File: src/rtl/ialm_mul_ctrl.sv
// Sequencer and two-requester round-robin arbiter for a shared unsigned approximate multiplier core.
// Optional build macro ZERO_BYPASS_EN: skips the core when either magnitude is zero.
module ialm_mul_ctrl #(
    parameter int W        = 16,
    parameter int CORE_LAT = 2
) (
    input  logic           clk,
    input  logic           rst_n,
    input  logic           a_valid,
    output logic           a_ready,
    input  logic [W-1:0]   a_x1,
    input  logic [W-1:0]   a_x2,
    input  logic           b_valid,
    output logic           b_ready,
    input  logic [W-1:0]   b_x1,
    input  logic [W-1:0]   b_x2,
    output logic           core_start,
    output logic [W-1:0]   core_u,
    output logic [W-1:0]   core_v,
    input  logic [2*W-1:0] core_p,
    output logic           res_valid,
    input  logic           res_ready,
    output logic [2*W-1:0] res_p,
    output logic           res_src,
    output logic           busy
);

    localparam int CW = $clog2(CORE_LAT + 1);

    typedef enum logic [2:0] {IDLE, CONV, MUL, FIX, OUT} state_t;

    state_t          state;
    state_t          state_nxt;
    logic            prio;          // 0 = A has priority, 1 = B
    logic [W-1:0]    x1_q;
    logic [W-1:0]    x2_q;
    logic            src_q;
    logic            sign_q;
    logic [CW-1:0]   cnt;
    logic [2*W-1:0]  p_q;
    logic [W-1:0]    mag1;
    logic [W-1:0]    mag2;
    logic            a_hs;
    logic            b_hs;

    // Most-negative input wraps to itself, which read as unsigned is exactly 2^(W-1).
    assign mag1 = x1_q[W-1] ? (~x1_q + 1'b1) : x1_q;
    assign mag2 = x2_q[W-1] ? (~x2_q + 1'b1) : x2_q;

    assign a_hs = a_valid & a_ready;
    assign b_hs = b_valid & b_ready;

    // NOTE: sequential state uses non-blocking assignments so every register samples pre-edge values.
    always_ff @(posedge clk or negedge rst_n) begin
        if (!rst_n) begin
            state <= IDLE;
        end else begin
            state <= state_nxt;
        end
    end

    // NOTE: default assignment first so no path through the case can infer a latch.
    always_comb begin
        state_nxt = state;
        case (state)
            IDLE: if (a_hs || b_hs) state_nxt = CONV;
            CONV: begin
`ifdef ZERO_BYPASS_EN
                if (mag1 == '0 || mag2 == '0) state_nxt = FIX;
                else                          state_nxt = MUL;
`else
                state_nxt = MUL;
`endif
            end
            MUL:  if (cnt == '0) state_nxt = FIX;
            FIX:  state_nxt = OUT;
            OUT:  if (res_ready) state_nxt = IDLE;
            default: state_nxt = IDLE;
        endcase
    end

    // Arbitration is only open in IDLE; the priority requester wins a tie.
    always_comb begin
        a_ready = 1'b0;
        b_ready = 1'b0;
        busy    = (state != IDLE);
        if (state == IDLE) begin
            a_ready = a_valid & (~prio | ~b_valid);
            b_ready = b_valid & ( prio | ~a_valid);
        end
    end

    always_ff @(posedge clk or negedge rst_n) begin
        if (!rst_n) begin
            prio       <= 1'b0;
            x1_q       <= '0;
            x2_q       <= '0;
            src_q      <= 1'b0;
            sign_q     <= 1'b0;
            cnt        <= '0;
            p_q        <= '0;
            core_start <= 1'b0;
            core_u     <= '0;
            core_v     <= '0;
            res_valid  <= 1'b0;
            res_p      <= '0;
            res_src    <= 1'b0;
        end else begin
            case (state)
                IDLE: begin
                    if (a_hs) begin
                        x1_q  <= a_x1;
                        x2_q  <= a_x2;
                        src_q <= 1'b0;
                    end else if (b_hs) begin
                        x1_q  <= b_x1;
                        x2_q  <= b_x2;
                        src_q <= 1'b1;
                    end
                end
                CONV: begin
                    core_u     <= mag1;
                    core_v     <= mag2;
                    sign_q     <= x1_q[W-1] ^ x2_q[W-1];
                    cnt        <= CW'(CORE_LAT);
                    core_start <= (state_nxt == MUL);
                    p_q        <= '0;
                end
                MUL: begin
                    core_start <= 1'b0;
                    if (cnt == '0) p_q <= core_p;
                    else           cnt <= cnt - 1'b1;
                end
                FIX: begin
                    // Negating zero yields zero, so a zero product never turns negative.
                    res_p     <= sign_q ? (~p_q + 1'b1) : p_q;
                    res_src   <= src_q;
                    res_valid <= 1'b1;
                end
                OUT: begin
                    if (res_ready) begin
                        res_valid <= 1'b0;
                        prio      <= ~res_src;
                    end
                end
                default: ;
            endcase
        end
    end

endmodule

File: config.mk
export PLATFORM = ihp-sg13g2
export DESIGN_NAME = ialm_mul_ctrl
export DESIGN_NICKNAME = d
export VERILOG_FILES = /design/src/rtl/ialm_mul_ctrl.sv
export SDC_FILE = /design/constraint.sdc
export NUM_CORES = 1
export LEC_CHECK = 0
export ABC_AREA = 0
export BUFFER_PORTS_ARGS = -buffer_cell sg13g2_buf_2
export CAP_MARGIN = 40
export CORE_MARGIN = 17
export CORE_UTILIZATION = 40
export DETAILED_ROUTE_END_ITERATION = 10
export MAX_ROUTING_LAYER = Metal4
export PLACE_DENSITY = 0.59
export SLEW_MARGIN = 20
export SYNTH_ARGS = -nofsm -noshare
export SYNTH_HDL_FRONTEND = slang
export SYNTH_SLANG_ARGS = --single-unit
File: constraint.sdc
create_clock -name clk -period 1.6 [get_ports clk]
set_input_delay 0.48 -clock clk [delete_from_list [all_inputs] [get_ports clk]]
set_output_delay 0.48 -clock clk [all_outputs]
set_load 0.05 [all_outputs]
==> run_results.csv, run 1 <==
group,metric,value,unit
synthesis,synth_top_area_share,51.5,%
die,ios,171,
die,die_w,216,um
timing,relSlewSlack,83.5,%
critical_path,worst-endpoint-arrival,1.04,ns
final_layout,final_cells,1077,
final_layout,n_antenna_cell,0,
synthesis,synth_top_area_cell,"dfrbpq_1",
timing,drv_fanout,1,
synthesis,synth_cell_type_count,34,
synthesis,synth_ff_type,"dfrbpq_1",
critical_path,worstPathMaxFanout,3,
detailed_routing,drt_first_pass_iters,4,
place,dp_hpwl,21400,um
timing,setup-violations-final,0,
cts,cts-buffers-inserted,49,
global_route,grt_pass1_vias,6625,
synthesis,synth_commonest_cells,"139 x dfrbpq_1, 104 x o21ai_1, 101 x nand2_1, 72 x and2_1, 46 x a21oi_1",
final_layout,final_util,52.4,%
pwr,power_density,1110,mW/mm2
synthesis,yosysMostFrequentCell,"dfrbpq_1",
synthesis,syn_avg_cell_area,17.0,um2
synthesis,synth_nets,877,
detailed_routing,via_per_inst,5.69,
synthesis,ys_warn_count,1,
cts,htreeDepth,5,
final_layout,final_layout_size_suffix_gt1_share,24.0,%
synthesis,ys_top_cells_by_area,"dfrbpq_1 51%, o21ai_1 7.1%, mux2_1 5.9%, nand2_1 5.5%, and2_1 4.9%",
detailed_routing,num_vias,6128,
synthesis,yosysSeqAreaShare,51.5,%
cts,clock_path_buffers,3,
timing,rsz0062_at_grt,"yes",
cts,holdBufCountCts,0,
final_layout,nFillCells,1876,
timing,min_period,1.52,ns
place,dpl_worst_slack,0.112,ns
critical_path,required,1.12,ns
detailed_routing,drtIter0Drc,182,
worst_hold_path,hold_class,"in -> reg",
timing,fmax,658,MHz
timing,worstMarginPinSlew,0.413,ns
critical_path,path_class,"reg -> out",
final_layout,num-nets-final,1169,
cts,cts_tree,"done",
die,coreArea,0.0322,mm2
critical_path,cp-start-kind,"flop",
cts,path_clk_slew,0.02,ns
global_route,gr-total-overflow,0,
pwr,report.power.total,18.7,mW
timing,slew_violations,0,
timing,finalCritPeriodShare,95.0,%
timing,fin_ws,0.0796,ns
outcome,status,"finished, violations left",
outcome,violations,"fanout limit",
place,place_inst,1010,
place,routabilityCongestion,0.711,
cts,cts.sinks,139,
synthesis,ys_seq_elements,139,
cts,insertion_delay,0.36,ns
place,io_buffers,170,
global_route,grt_max_degree,17,
detailed_routing,wirelength,26600,um
synthesis,netlist_area,0.0132,mm2
cts,root_buffer,"buf_8",
timing,hold_viol,0,
pwr,power.leakage,1060,nW
global_route,grt_antenna_before_repair,0,
detailed_routing,drc_errors,0,
die,taps,0,
pwr,vdd_drop_max,18200,uV
die,rows,47,
final_layout,area_growth,27.6,%
detailed_routing,wl_per_cell,24.7,um
critical_path,worstSetupEndpointType,"output port",
global_route,grt_pass1_wl,41500,um
timing,skew,0.00377,ns
synthesis,syn_inst,776,
die,initial_utilization,41.0,%
detailed_routing,ant_nets,0,
global_route,grt_use_total,10.6,%
job,max_cap_violations,0,
die,die_area,0.0466,mm2
die,dieHeight,216,um
sequential cells by signal, summed over array words and instances, names as in the netlist, 2 cells and up:
name,count
cnt,2
state,3
x1_q,16
core_v,16
res_p,32
core_u,16
p_q,32
x2_q,16
kinds of logic (layout without fill, tap and decap cells):
family,count (synthesis),count (layout),synth area share (%)
mux,45,45,6.20
buf+inv,74,375,4.90
simple gates,317,317,21.6
compound gates,156,156,10.9
flops,139,139,51.5
xor+xnor,45,45,4.94
where the power goes:
group | total [mW] | switching (mW) | internal, mW
Sequential | 7.68 | 0.805 | 6.88
Clock | 4.17 | 1.19 | 2.98
Combinational | 6.81 | 3.96 | 2.85
Total | 18.7 | 5.96 | 12.7
critical path, stage by stage, from the launching register on:
cell and delay [ns]:
dfrbpq_2 0.19, nor3_2 0.14, nand3_1 0.10, buf_4 0.11
inv_4 0.03, buf_4 0.11
timing repair:
| item | 4_1_cts | 5_1_grt |
|---|---|---|
| endpoints found under the setup margin | 2 | 2 |
| setup buffers | 4 | 3 |
| cloned | 0 | 0 |
| pin swaps | 3 | 2 |
| gates resized for setup | 3 | 5 |
final cells by class:
class / count / area (um2) / area share [%]
flip-flops and latches: 139 / 6810 / 40.4
clock buffers: 49 / 1500 / 8.91
inverters: 15 / 88.9 / 0.527
multi-input cells: 563 / 5780 / 34.2
clock inverters: 11 / 59.9 / 0.355
repair buffers: 300 / 2640 / 15.6
metrics by stage:
stage	area, um2	TNS, ns	hold slack [ns]
5_1_grt	16900	-0.00945	0.250
3_5_place_dp	15200	0	0.276
4_1_cts	16800	0	0.252
6_report	16900	0	0.276
2_1_floorplan	13200	0	0.283
3_3_place_gp	15200	0	0.272
worst paths after layout:
| path | startpoint | to | slack [ns] | cells after the start |
|---|---|---|---|---|
| worst max-delay path | state[1] | b_ready | 0.08 | 5 |
| worst min-delay path | a_x1[7] | x1_q[7] | 0.28 | 3 |
| worst max register to register | p_q[4] | res_p[16] | 0.12 | 8 |
| worst min register to register | core_v[10] | core_v[10] | 0.28 | 2 |
| max in group asynchronous | rst_n | p_q[26] | 0.75 | 3 |
| min in group asynchronous | rst_n | core_v[5] | 0.41 | 1 |
routing by layer:
layer / part of all wire (%) / wire length, um / global-route usage, %
Metal2: 52 / 13700 / 17.6
Metal3: 48 / 12700 / 13.5
Metal4: 0.65 / 174 / 0
Metal5: 0 / 0 / -
cell usage in the layout (no fill, tap or decap), drive strengths merged:
master  instances
nor3           24
nand2         103
and2           72
inv            26
o21ai         104
nand3b          2
xnor2           9
a21oi          46
dfrbpq        139
nand3          22
nor2           15
or3             4
and4            2
nand2b         11
xor2           36
or2            12
a21o            4
or4             8
mux2           45
nor2b           6
buf           349
nand4           7
and3            9
a221oi          2
nor4           20
Power figures use the tool's default switching activity.
==> inputs of run 2 (changes only) <==
--- a/config.mk
+++ b/config.mk
@@ -5,14 +5,14 @@
 export SDC_FILE = /design/constraint.sdc
 export NUM_CORES = 1
 export LEC_CHECK = 0
-export ABC_AREA = 0
+export ABC_AREA = 1
 export BUFFER_PORTS_ARGS = -buffer_cell sg13g2_buf_2
 export CAP_MARGIN = 40
 export CORE_MARGIN = 17
 export CORE_UTILIZATION = 40
 export DETAILED_ROUTE_END_ITERATION = 10
 export MAX_ROUTING_LAYER = Metal4
-export PLACE_DENSITY = 0.59
+export PLACE_DENSITY = 0.6
 export SLEW_MARGIN = 20
 export SYNTH_ARGS = -nofsm -noshare
 export SYNTH_HDL_FRONTEND = slang
==> constraint.sdc (replaced) <==
create_clock -name clk -period 1.5 [get_ports clk]
set_input_delay 0.45 -clock clk [delete_from_list [all_inputs] [get_ports clk]]
set_output_delay 0.45 -clock clk [all_outputs]
set_load 0.05 [all_outputs]
==> run_results.csv, run 2 <==
group,metric,value,unit
global_route,grt_use_total,11.3,%
detailed_routing,drt-metal2-wl,13900,um
pwr,power.leakage,920,nW
detailed_routing,num_vias,6213,
die,taps,0,
detailed_routing,metal3_length,12900,um
timing,drv_fanout,1,
timing,fin_ws,-0.151,ns
die,coreArea,0.0298,mm2
detailed_routing,via_per_inst,5.32,
cts,cts_tree,"done",
timing,hold_slack,0.244,ns
cts,holdBufCountCts,0,
synthesis,synth_cell_type_count,26,
cts,cts-buffers-inserted,49,
synthesis,ys_top_cells_by_area,"dfrbpq_1 55%, a21oi_1 7.9%, nor2_1 7.3%, o21ai_1 5.7%, nand2_1 5.4%",
final_layout,n_antenna_cell,0,
cts,htreeDepth,5,
global_route,grt_max_degree,17,
global_route,gr-total-overflow,0,
critical_path,timing.critical_path.buf_inv,16,
place,dpl-instance-area,0.0147,mm2
synthesis,synth_ff_type,"dfrbpq_1",
global_route,grt_pass1_wl,41400,um
die,rows,45,
synthesis,synth_commonest_cells,"139 x dfrbpq_1, 124 x nor2_1, 108 x a21oi_1, 92 x nand2_1, 78 x o21ai_1",
cts,insertion_delay,0.37,ns
pwr,vdd_drop_max,31800,uV
timing,hold_viol,0,
die,dieHeight,210,um
critical_path,worst-endpoint-arrival,1.90,ns
final_layout,multiInputGateArea,0.00498,mm2
cts,root_buffer,"buf_8",
synthesis,syn_avg_cell_area,15.8,um2
final_layout,area_growth,36.6,%
synthesis,ys_seq_elements,139,
final_layout,num-nets-final,1260,
cts,cts.sinks,139,
synthesis,syn_inst,784,
final_layout,final_util,56.6,%
final_layout,layout_common_cells,"190 x buf_2, 170 x buf_1, 133 x dfrbpq_1",
critical_path,slowest_delay,0.18,ns
final_layout,layout_commonest_cell,"buf_2",
final_layout,nFillCells,1668,
synthesis,yosysMostFrequentCell,"dfrbpq_1",
detailed_routing,drt_first_pass_iters,4,
cts,clock_path_buffers,3,
timing,worstMarginPinSlew,0.413,ns
critical_path,cp_top_family,"buffers and inverters",
global_route,grt_pass1_vias,6569,
place,routabilityCongestion,0.710,
global_route,grt_antenna_before_repair,0,
timing,setup-tns-final,-1.17,ns
detailed_routing,dr_wl_metal4,405,um
timing,fmax,606,MHz
critical_path,worstSetupEndpointType,"flop",
pwr,power_density,1150,mW/mm2
detailed_routing,drc_errors,0,
timing,rsz0062_at_grt,"yes",
place,io_buffers,170,
timing,finalCritPeriodShare,110,%
critical_path,path_cells,"inv_2 -> nand3_1 -> buf_1 -> buf_1 -> buf_1 -> buf_1 -> buf_1 -> buf_1 -> buf_1 -> buf_1 -> buf_1 -> buf_1 -> buf_1 -> buf_1 -> buf_1 -> buf_1 -> buf_1 -> nand2_1 -> xnor2_1 -> a21oi_1",
timing,skew,0.00421,ns
place,dp_hpwl,20600,um
final_layout,seq_area,0.00682,mm2
job,max_cap_violations,0,
critical_path,path_class,"reg -> reg",
critical_path,slowest_stage,"dfrbpq_2",
outcome,violations,"fanout limit, setup timing",
timing,min_period,1.65,ns
die,initial_utilization,41.4,%
final_layout,reg.largest.list,"p_q: 32 flops, res_p: 32 flops",
die,die_w,210,um
detailed_routing,drtIter0Drc,255,
critical_path,cp-start-kind,"flop",
critical_path,worstPathMaxFanout,2,
detailed_routing,wirelength,27200,um
detailed_routing,ant_nets,0,
die,die_area,0.0440,mm2
worst_hold_path,hold_class,"in -> reg",
timing,relSlewSlack,83.5,%
die,ios,171,
outcome,status,"finished, violations left",
cts,path_clk_slew,0.03,ns
synthesis,yosysSeqAreaShare,55.1,%
critical_path,required,1.75,ns
final_layout,final_layout_size_suffix_gt1_share,25.8,%
detailed_routing,wl_per_cell,23.3,um
synthesis,synth_nets,885,
synthesis,netlist_area,0.0123,mm2
timing,setup-violations-final,24,
critical_path,crit_path_frequent_cell,"buf_1",
synthesis,synth_top_area_cell,"dfrbpq_1",
synthesis,synth_top_area_share,55.1,%
pwr,report.power.total,19.3,mW
final_layout,design_area,0.0169,mm2
timing,slew_violations,0,
synthesis,ys_warn_count,1,
run 2: changes by cell type after synthesis, sizes merged, moves of 18 or more:
cell / change
inv: +46
and2: -72
nor4: -20
nand3: +29
mux2: -44
a21oi: +62
nor2: +111
xnor2: +29
nor3: -18
xor2: -25
o21ai: -26
run 2: cell families (layout without fill, tap and decap cells):
group / Yosys count / count (layout) / synth area share, %
buf+inv: 105 / 489 / 5.61
simple gates: 301 / 301 / 19.4
xor+xnor: 49 / 49 / 5.76
compound gates: 189 / 189 / 14.0
flops: 139 / 139 / 55.1
mux: 1 / 1 / 0.147
run 2: worst register-to-register path, stage delays in order, from the launching register on:
cell,delay (ns)
dfrbpq_2,0.18
inv_2,0.03
nand3_1,0.09
buf_1,0.09
buf_1,0.07
buf_1,0.07
buf_1,0.07
buf_1,0.06
buf_1,0.06
buf_1,0.07
buf_1,0.07
buf_1,0.07
buf_1,0.06
buf_1,0.07
buf_1,0.07
buf_1,0.06
buf_1,0.07
buf_1,0.07
nand2_1,0.04
xnor2_1,0.09
a21oi_1,0.06
run 2: cell type report:
cell class | count | area share, %
clock buffers | 49 | 8.91
clock inverters | 11 | 0.355
inverters | 61 | 2.17
multi-input cells | 540 | 29.5
flip-flops and latches | 139 | 40.4
repair buffers | 368 | 18.6
run 2: path summary, 6_finish.rpt:
kind | start | endpoint | slack [ns] | cells past startpoint
worst max register to register | x1_q[0] | core_u[3] | -0.15 | 20
worst min register to register | res_p[31] | res_p[31] | 0.29 | 2
worst min-delay path | res_ready | state[2] | 0.24 | 2
worst max-delay path | x1_q[0] | core_u[3] | -0.15 | 20
min in group asynchronous | rst_n | x1_q[14] | 0.47 | 2
max in group asynchronous | rst_n | state[1] | 0.67 | 3
run 2: where the power goes:
part	total, mW	internal [mW]	switching (mW)
clock	4.50	3.18	1.32
sequential	7.87	7.23	0.644
combinational	6.97	2.56	4.41
total	19.3	13.0	6.38
run 2: what timing repair did:
| item | 4_1_cts | 5_1_grt |
|---|---|---|
| endpoints found under the setup margin | 24 | 45 |
| setup buffers | 31 | 39 |
| resized for setup | 41 | 21 |
| pin swaps | 12 | 14 |
| hold endpoints to repair | 0 | 0 |
run 2: metal layers:
metal   track usage [%]  up-vias  share of wire (%)
Metal1                -     3439                  -
Metal2             19.2     2690                 51
Metal3             13.9       84                 47
Metal4                0        0                1.5
Metal5                -        -                  0
run 2: metrics by stage:
step / worst slack (ns) / std cells
global route: -0.279 / 1168
floorplan: -0.0120 / 784
detailed placement: -0.118 / 1054
CTS: -0.0974 / 1145
finish: -0.151 / 1168
global placement: -0.0576 / 1054
==> inputs of run 3 (changes only) <==
--- a/config.mk
+++ b/config.mk
@@ -9,10 +9,10 @@
 export BUFFER_PORTS_ARGS = -buffer_cell sg13g2_buf_2
 export CAP_MARGIN = 40
 export CORE_MARGIN = 17
-export CORE_UTILIZATION = 40
+export CORE_UTILIZATION = 45
 export DETAILED_ROUTE_END_ITERATION = 10
 export MAX_ROUTING_LAYER = Metal4
-export PLACE_DENSITY = 0.6
+export PLACE_DENSITY = 0.66
 export SLEW_MARGIN = 20
 export SYNTH_ARGS = -nofsm -noshare
 export SYNTH_HDL_FRONTEND = slang
==> run_results.csv, run 3 (synthesis gave the netlist of run 2 again) <==
group,metric,value,unit
cts,path_clk_slew,0.02,ns
detailed_routing,wl_per_cell,23.0,um
cts,root_buffer,"buf_8",
worst_hold_path,hold_class,"in -> reg",
critical_path,path_cells,"inv_2 -> nand3_1 -> nand2b_2 -> buf_2 -> nor2_2 -> nand2b_1 -> nor2_2 -> nand3b_1 -> nor2_2 -> nand2b_1 -> nor2_2 -> nand2b_1 -> nor2_2 -> nor2_2 -> xnor2_1 -> a21oi_1",
critical_path,crit_path_frequent_cell,"nor2_2",
timing,min_period,1.65,ns
die,rows,43,
cts,clock_path_buffers,3,
final_layout,final_layout_size_suffix_gt1_share,27.0,%
final_layout,design_area,0.0172,mm2
final_layout,area_growth,39.1,%
critical_path,cp-start-kind,"flop",
final_layout,final_util,64.0,%
cts,htreeDepth,5,
global_route,grt_antenna_before_repair,0,
place,routabilityCongestion,0.728,
die,die_w,200,um
timing,setup-tns-final,-2.46,ns
outcome,violations,"fanout limit, setup timing",
critical_path,slowest_stage,"dfrbpq_1",
timing,fmax,607,MHz
timing,fin_ws,-0.146,ns
place,dp_hpwl,20300,um
cts,cts_tree,"done",
die,taps,0,
cts,holdBufCountCts,0,
cts,cts.sinks,139,
detailed_routing,dr_wl_metal4,471,um
outcome,status,"finished, violations left",
pwr,vdd_drop_max,19800,uV
detailed_routing,via_per_inst,5.38,
final_layout,layout_common_cells,"189 x buf_2, 181 x buf_1, 134 x dfrbpq_1",
timing,setup-violations-final,25,
final_layout,reg.largest.list,"p_q: 32 flops, res_p: 32 flops",
critical_path,required,1.74,ns
detailed_routing,wirelength,27300,um
critical_path,worstSetupEndpointType,"flop",
critical_path,path_class,"reg -> reg",
final_layout,num-nets-final,1279,
timing,hold_viol,0,
timing,skew,0.00828,ns
detailed_routing,drt_first_pass_iters,4,
cts,cts-buffers-inserted,49,
pwr,power.leakage,735,nW
timing,relSlewSlack,89.6,%
job,max_cap_violations,0,
detailed_routing,metal3_length,12400,um
global_route,grt_pass1_vias,6979,
die,die_area,0.0399,mm2
cts,insertion_delay,0.37,ns
global_route,grt_use_metal2,23.3,%
global_route,grt_max_degree,17,
timing,slew_violations,0,
pwr,report.power.total,19.6,mW
timing,drv_fanout,1,
critical_path,worst-endpoint-arrival,1.89,ns
timing,rsz0062_at_grt,"yes",
global_route,gr-total-overflow,0,
detailed_routing,drt-metal2-wl,14500,um
place,dpl-instance-area,0.0148,mm2
final_layout,n_antenna_cell,0,
place,io_buffers,170,
global_route,grtUsagemetal4,0.303,%
critical_path,worstPathMaxFanout,2,
die,coreArea,0.0268,mm2
global_route,grt_pass1_wl,43800,um
die,ios,171,
timing,finalCritPeriodShare,110,%
global_route,gr-usage-metal3,15.4,%
detailed_routing,num_vias,6391,
die,initial_utilization,46.0,%
final_layout,layout_commonest_cell,"buf_2",
detailed_routing,ant_nets,0,
detailed_routing,drc_errors,0,
global_route,busiest_layer,"Metal2",
critical_path,slowest_delay,0.17,ns
global_route,grt_use_total,13.2,%
detailed_routing,drtIter0Drc,220,
pwr,power_density,1140,mW/mm2
die,dieHeight,200,um
timing,worstMarginPinSlew,0.261,ns
-- run 3: critical path: cells and delay by family (launching register included) --
kind	cells	cell delay, ns
DFF	1	0.17
and+or+nand+nor	12	1.07
AOI/OAI and AO/OA	1	0.06
buffers and inverters	2	0.11
xor gates and xnor gates	1	0.10
-- run 3: report_power, final --
| group | switching, mW | internal, mW | total (mW) |
|---|---|---|---|
| Combinational | 4.49 | 2.73 | 7.22 |
| Clock | 1.34 | 3.18 | 4.52 |
| Sequential | 0.653 | 7.23 | 7.88 |
-- run 3: cell type report --
type / count / area [um2]
Multi-Input combinational cell: 540 / 5040
Fill cell: 1355 / 9660
Inverter: 61 / 365
Timing Repair Buffer: 387 / 3390
Clock buffer: 49 / 1500
Clock inverter: 11 / 59.9
Sequential cell: 139 / 6820
-- run 3: path summary, 6_finish.rpt --
| check | from | end | slack, ns | cells past startpoint |
|---|---|---|---|---|
| min | res_ready | state[2] | 0.24 | 2 |
| max reg2reg | x1_q[0] | core_u[14] | -0.15 | 16 |
| min in group asynchronous | rst_n | p_q[0] | 0.40 | 2 |
| max in group asynchronous | rst_n | res_src | 0.62 | 4 |
| min reg2reg | core_v[15] | core_v[15] | 0.29 | 2 |
| max | x1_q[0] | core_u[14] | -0.15 | 16 |
-- run 3: routing by layer --
layer / up-vias / part of all wire [%]
Metal5: - / 0
Metal4: 0 / 1.7
Metal3: 90 / 45
Metal2: 2814 / 53
Metal1: 3487 / -
-- run 3: through the flow --
| step | cells | setup WS [ns] | hold slack [ns] |
|---|---|---|---|
| floorplan | 784 | -0.0120 | 0.268 |
| CTS | 1224 | -0.115 | 0.221 |
| global route | 1187 | -0.326 | 0.212 |
| global placement | 1064 | -0.0579 | 0.279 |
| detailed placement | 1065 | -0.139 | 0.286 |
| finish | 1187 | -0.146 | 0.239 |
-- run 3: timing repair --
| action | CTS | global route |
|---|---|---|
| endpoints found under the setup margin | 24 | 71 |
| resized for setup | 35 | 47 |
| gates cloned | 0 | 0 |
| pin swaps | 12 | 26 |
| setup buffers | 99 | 16 |
